===== src/rtl/sub_pkg.sv =====
// sub_pkg: shared types and elaboration helpers for the digit-serial subtractor.
//   state_t   - controller states (IDLE, RUN)
//   clog2     - ceiling log2, used to size the digit index
//   digits_ok - true when the operand width splits into whole digits
package sub_pkg;

   typedef enum logic {
      IDLE = 1'b0,
      RUN  = 1'b1
   } state_t;

   function automatic int clog2(input int value);
      int result;
      int v;
      result = 0;
      v      = value - 1;
      while (v > 0) begin
         result = result + 1;
         v      = v >> 1;
      end
      return result;
   endfunction

   function automatic bit digits_ok(input int nbits, input int wbits);
      return (wbits > 0) && (nbits >= wbits) && ((nbits % wbits) == 0);
   endfunction

endpackage


===== src/rtl/sub_3.sv =====
// sub_3: combinational subtractor y = a - b - c over NBITS bits.
//   a, b : operands
//   c    : borrow-in
//   y    : difference modulo 2^NBITS
//   cout : borrow-out (1 when a < b + c)
module sub_3 #(
   parameter int NBITS = 8
) (
   input  logic [NBITS-1:0] a,
   input  logic [NBITS-1:0] b,
   input  logic             c,
   output logic             cout,
   output logic [NBITS-1:0] y
);

   // One extra bit on the left catches the borrow as the sign of the result.
   always_comb begin
      {cout, y} = {1'b0, a} - {1'b0, b} - {{NBITS{1'b0}}, c};
   end

endmodule


===== src/rtl/sub_serial_cond.sv =====
// sub_serial_cond: digit-serial subtractor, y = a - b - c, LSB digit first,
// with optional conditional (Montgomery final reduction) mode.
//   clk, rst_n : clock, synchronous active-low reset
//   start      : launch request, accepted only when idle
//   mode       : 0 = y = a - b - c, 1 = y = (a >= b + c) ? a - b - c : a
//   a, b, c    : operands and borrow-in, captured on acceptance
//   busy       : operation in progress
//   done       : one-cycle pulse when y/cout are updated
//   cout       : final borrow (1 means a < b + c)
//   y          : result register
module sub_serial_cond
   import sub_pkg::*;
#(
   parameter int NBITS = 256,
   parameter int WBITS = 64
) (
   input  logic             clk,
   input  logic             rst_n,
   input  logic             start,
   input  logic             mode,
   input  logic [NBITS-1:0] a,
   input  logic [NBITS-1:0] b,
   input  logic             c,
   output logic             busy,
   output logic             done,
   output logic             cout,
   output logic [NBITS-1:0] y
);

   localparam int NDIG = NBITS / WBITS;
   localparam int IW   = (NDIG > 1) ? clog2(NDIG) : 1;
   localparam logic [IW-1:0] LAST = IW'(NDIG - 1);

   if (!digits_ok(NBITS, WBITS)) begin : g_bad_digits
      $error("sub_serial_cond: NBITS must be a whole multiple of WBITS");
   end

   state_t           state;
   state_t           state_next;
   logic [IW-1:0]    idx;
   logic [NBITS-1:0] a_r;
   logic [NBITS-1:0] b_r;
   logic [NBITS-1:0] work;
   logic             mode_r;
   logic             borrow;

   logic             step;
   logic             last;
   logic [IW-1:0]    wr_idx;
   logic [WBITS-1:0] a_dig;
   logic [WBITS-1:0] b_dig;
   logic             b_in;
   logic [WBITS-1:0] diff;
   logic             b_out;
   logic [NBITS-1:0] a_src;
   logic             mode_src;
   logic [NBITS-1:0] y_cat;

   assign busy = (state == RUN);

   // Digit 0 is consumed straight from the ports on the accepting edge, so
   // the last digit lands NDIG edges after start and done follows in cycle NDIG.
   always_comb begin
      state_next = state;
      step       = 1'b0;
      last       = 1'b0;
      wr_idx     = '0;
      a_dig      = a[WBITS-1:0];
      b_dig      = b[WBITS-1:0];
      b_in       = c;
      a_src      = a;
      mode_src   = mode;
      case (state)
         IDLE: begin
            if (start) begin
               step = 1'b1;
               last = (NDIG == 1);
               if (NDIG > 1) state_next = RUN;
            end
         end
         RUN: begin
            step     = 1'b1;
            wr_idx   = idx;
            a_dig    = a_r[idx*WBITS +: WBITS];
            b_dig    = b_r[idx*WBITS +: WBITS];
            b_in     = borrow;
            a_src    = a_r;
            mode_src = mode_r;
            last     = (idx == LAST);
            if (last) state_next = IDLE;
         end
         default: state_next = IDLE;
      endcase
   end

   sub_3 #(.NBITS(WBITS)) u_digit (
      .a    (a_dig),
      .b    (b_dig),
      .c    (b_in),
      .cout (b_out),
      .y    (diff)
   );

   // Full result: finished lower digits from the working register, top digit live.
   always_comb begin
      y_cat = work;
      y_cat[NBITS-1 -: WBITS] = diff;
   end

   always_ff @(posedge clk) begin
      if (!rst_n) state <= IDLE;
      else        state <= state_next;
   end

   always_ff @(posedge clk) begin
      if (!rst_n) begin
         idx    <= '0;
         a_r    <= '0;
         b_r    <= '0;
         mode_r <= 1'b0;
         work   <= '0;
         borrow <= 1'b0;
         done   <= 1'b0;
         cout   <= 1'b0;
         y      <= '0;
      end else begin
         done <= 1'b0;
         if (state == IDLE && start) begin
            a_r    <= a;
            b_r    <= b;
            mode_r <= mode;
         end
         if (step) begin
            work[wr_idx*WBITS +: WBITS] <= diff;
            borrow <= b_out;
            idx    <= wr_idx + IW'(1);
            if (last) begin
               cout <= b_out;
               y    <= (mode_src && b_out) ? a_src : y_cat;
               done <= 1'b1;
               idx  <= '0;
            end
         end
      end
   end

endmodule


===== config.mk =====
export PLATFORM = ihp-sg13g2
export DESIGN_NAME = sub_serial_cond
export DESIGN_NICKNAME = d
export VERILOG_FILES = /design/src/rtl/sub_pkg.sv /design/src/rtl/sub_3.sv /design/src/rtl/sub_serial_cond.sv
export SDC_FILE = /design/constraint.sdc
export NUM_CORES = 2
export LEC_CHECK = 0
export ABC_AREA = 1
export BUFFER_PORTS_ARGS = -buffer_cell sg13g2_buf_2
export CORE_MARGIN = 24
export CORE_UTILIZATION = 28
export DETAILED_ROUTE_END_ITERATION = 10
export PLACE_DENSITY_LB_ADDON = 0.1
export SYNTH_ARGS = -nofsm -noshare
export SYNTH_HDL_FRONTEND = slang
export SYNTH_SLANG_ARGS = --single-unit

===== constraint.sdc =====
create_clock -name clk -period 3.3 [get_ports clk]
set_input_delay 0.66 -clock clk [delete_from_list [all_inputs] [get_ports clk]]
set_output_delay 0.66 -clock clk [all_outputs]
set_load 0.02 [all_outputs]

==> metrics.md <==
| Metric | Value |
|---|---|
| Status | finished with violations |
| Violated checks | max-fanout violations, negative setup slack |
| Crit end category | flop |
| Max-fanout violation count | 2 |
| Final GP Congestion | 0.5635 |
| Post-synthesis compound-gate area fraction | 0.2109 |
| Row cnt | 158 |
| Die height | 649.8 um |
| Crit Path Category | reg2reg |
| Pins Over Slew Limit | 0 |
| Vias in the first global route | 57590 |
| Via density | 5.388 |
| Critical Path AT | 4.44 ns |
| Mux cell area share after synthesis | 0 |
| First-pass GRT wire length | 468700 um |
| Num CTS Buffers | 170 |
| Crit share post-route | 1.251 |
| DRC | 0 |
| Area Overhead vs Synth | 31.85% |
| Power per cell area | 274.6 mW/mm2 |
| Clock buffer depth | 4 |
| Total power draw | 0.03672 W |
| Setup-failing EPs final | 358 |
| DRT iter0 DRCs | 2441 |
| Max-cap violations | 0 |
| Grt total ovfl | 0 |
| Synth warn | 1 |
| #FFs+latches synth | 967 |
| Worst relative slew slack | 0.5141 |
| Reg clk slew, reported paths | 0.03 ns |
| Die Wd | 649.8 um |
| Hold Path Class | reg2reg |
| # H-tree levels | 5 |
| R2r setup slk | -0.83 ns |
| Fraction of synthesized cell area in xor and xnor cells | 0.01789 |
| Worst setup SP type | flop |
| Root Buffer | buf_16 |
| Post-route cell area | 0.1337 mm2 |
| Initial DRT Pass Iterations | 5 |
| Via count | 54750 |
| Min cycle time layout | 4.129 ns |
| Synth cell types | 33 |
| CP required | 3.61 ns |
| Post-CTS Hold Buffers | 0 |
| Main combinational cell family by area after synthesis | compound AO/OA/AOI/OAI gates |
| PortBufs | 775 |
| Starting Density | 0.2823 |
| Lkg Pwr | 14740 nW |
| Later-pin clock latency in the skew report | 0.45 ns |
| Avg WL per Cell | 32.81 um |
| Critical-path maximum fanout | 8 |
| Largest net degree at the start of global routing | 17 |
| Worst IR drop on VDD | 13130 uV |
| Worst Tran Pin Value | 1.218 ns |
| CP most frequent cell | nand2_2 |
| PnR worst setup slack | -0.8292 ns |
| CTS tree | done |
| Tapcells inserted | 0 |
| RSZ-0062 raised after global routing | true |
| Share of post-route cells with drive strength above 1 | 0.1616 |
| CORE AREA | 0.3592 mm2 |
| Core utilization of the finished layout | 0.3722 |
| Simple-Gate Fraction of Synth Area | 0.1916 |
| Final wirelength | 333400 um |
| WHS | 0.2865 ns |
| Nets | 10660 |
| Slowest-stage cell, CP | nand3_1 |
| Die area | 0.4222 mm2 |
| Register area share after synthesis | 0.4672 |
| All-Layer GR Usage | 0.09940 |
| Placed Area | 0.1227 mm2 |
| Initial antenna violation count | 6 |
| Fmax | 242.2 MHz |
| Post-DRT Antenna Nets | 0 |
| Sink Count | 967 |
| Synth Instances | 7016 |
| Final count of hold timing violations | 0 |
| Ports | 776 |
| Worst path max stage delay | 0.19 ns |
| Netlist Area Pre-Place | 0.1014 mm2 |
| Clock Skews | 0.01821 ns |
| Syn avg cell area | 14.45 um2 |
| DP Wirelength | 279300 um |
[worst max-delay path: cells and delay by family (launching register included)]
family          cells  cell delay, ns
flops               1            0.18
buf+inv             6            0.65
compound gates      2            0.10
simple gates       42            2.88
xor+xnor            1            0.14
[kinds of logic after synthesis]
kind of cell / after synthesis
compound gates: 2347
xor+xnor: 125
simple gates: 2226
buf+inv: 1350
other cells: 1
flops: 967
[path summary, 6_finish.rpt]
| check | from | depth (start not counted) | end |
|---|---|---|---|
| setup / recovery | idx[0] | 51 | y[240] |
| hold reg to reg | b_r[13] | 2 | b_r[13] |
| hold / removal | b_r[13] | 2 | b_r[13] |
| setup reg to reg | idx[0] | 51 | y[240] |
[layout make-up]
class / count / area [um2]
Tie cell: 967 / 7018
Multi-Input combinational cell: 4698 / 42800
Antenna cell: 13 / 70.76
Clock buffer: 177 / 8029
Sequential cell: 967 / 47370
Fill cell: 23660 / 225500
Inverter: 785 / 4338
Clock inverter: 1 / 5.443
Timing Repair Buffer: 2553 / 24050
[layer usage]
| metal | GRT usage | up-vias | wire (um) |
|---|---|---|---|
| Metal2 | 0.2185 | 24790 | 162800 |
| Metal4 | 0.001051 | 5 | 4910 |
| Metal1 | - | 29300 | - |
| Metal5 | 0 | - | 64 |
| Metal3 | 0.1808 | 662 | 165600 |
[flip-flops by register name (all words and copies together), names as in the netlist]
name / flops
a_r: 256
b_r: 256
borrow: 1
busy: 1
cout: 1
done: 1
idx: 2
mode_r: 1
work: 192
y: 256
[placed cells by master, fill, tap and decap left out, types with 101 or more instances in the layout]
cell / instances
nand2_1: 801
buf_16: 227
dfrbpq_1: 966
a21oi_1: 1094
buf_2: 894
nand2b_2: 176
nand2b_1: 133
tiehi: 967
inv_1: 780
nor2_1: 257
buf_1: 1460
nand3_1: 655
o21ai_1: 1227
nand2_2: 159
buf_8: 101
[power breakdown]
group / switching (W) / internal (W)
logic: 0.00441 / 0.00333
registers: 0.000284 / 0.0168
clock network: 0.00408 / 0.00781
[metrics by stage]
stage	cells	TNS (ns)	setup slack [ns]
floorplan	7982	-42.49	-0.1979
global placement	9830	-376.00	-1.307
detailed placement	9832	-415.32	-1.594
CTS	10180	-278.33	-0.9451
global route	10150	-392.78	-1.314
finish	10160	-230.29	-0.8292
[synthesized netlist by cell type (all sizes together)]
master / number / area share
a221oi: 10 / 0.0014
dfrbpq: 967 / 0.47
xnor2: 86 / 0.012
xor2: 39 / 0.0056
nand2b: 309 / 0.037
tiehi: 1 / 0.000072
and2: 17 / 0.0015
a21o: 2 / 0.00025
nor2: 266 / 0.019
nand3: 655 / 0.059
buf: 561 / 0.069
a21oi: 1106 / 0.099
a22oi: 2 / 0.00021
or2: 2 / 0.00020
o21ai: 1227 / 0.11
dlygate4sd2: 4 / 0.00057
inv: 785 / 0.043
nand2: 960 / 0.074
nor3: 1 / 0.000089
and3: 1 / 0.00013
nor2b: 15 / 0.0014
[repair_timing]
action,CTS,global route
gates resized for setup,114,109
pin swaps,40,49
setup buffers,174,53
cloned,0,0
endpoints found under the hold margin,0,0
setup endpoints to repair,375,385
Power figures use the tool's default switching activity.
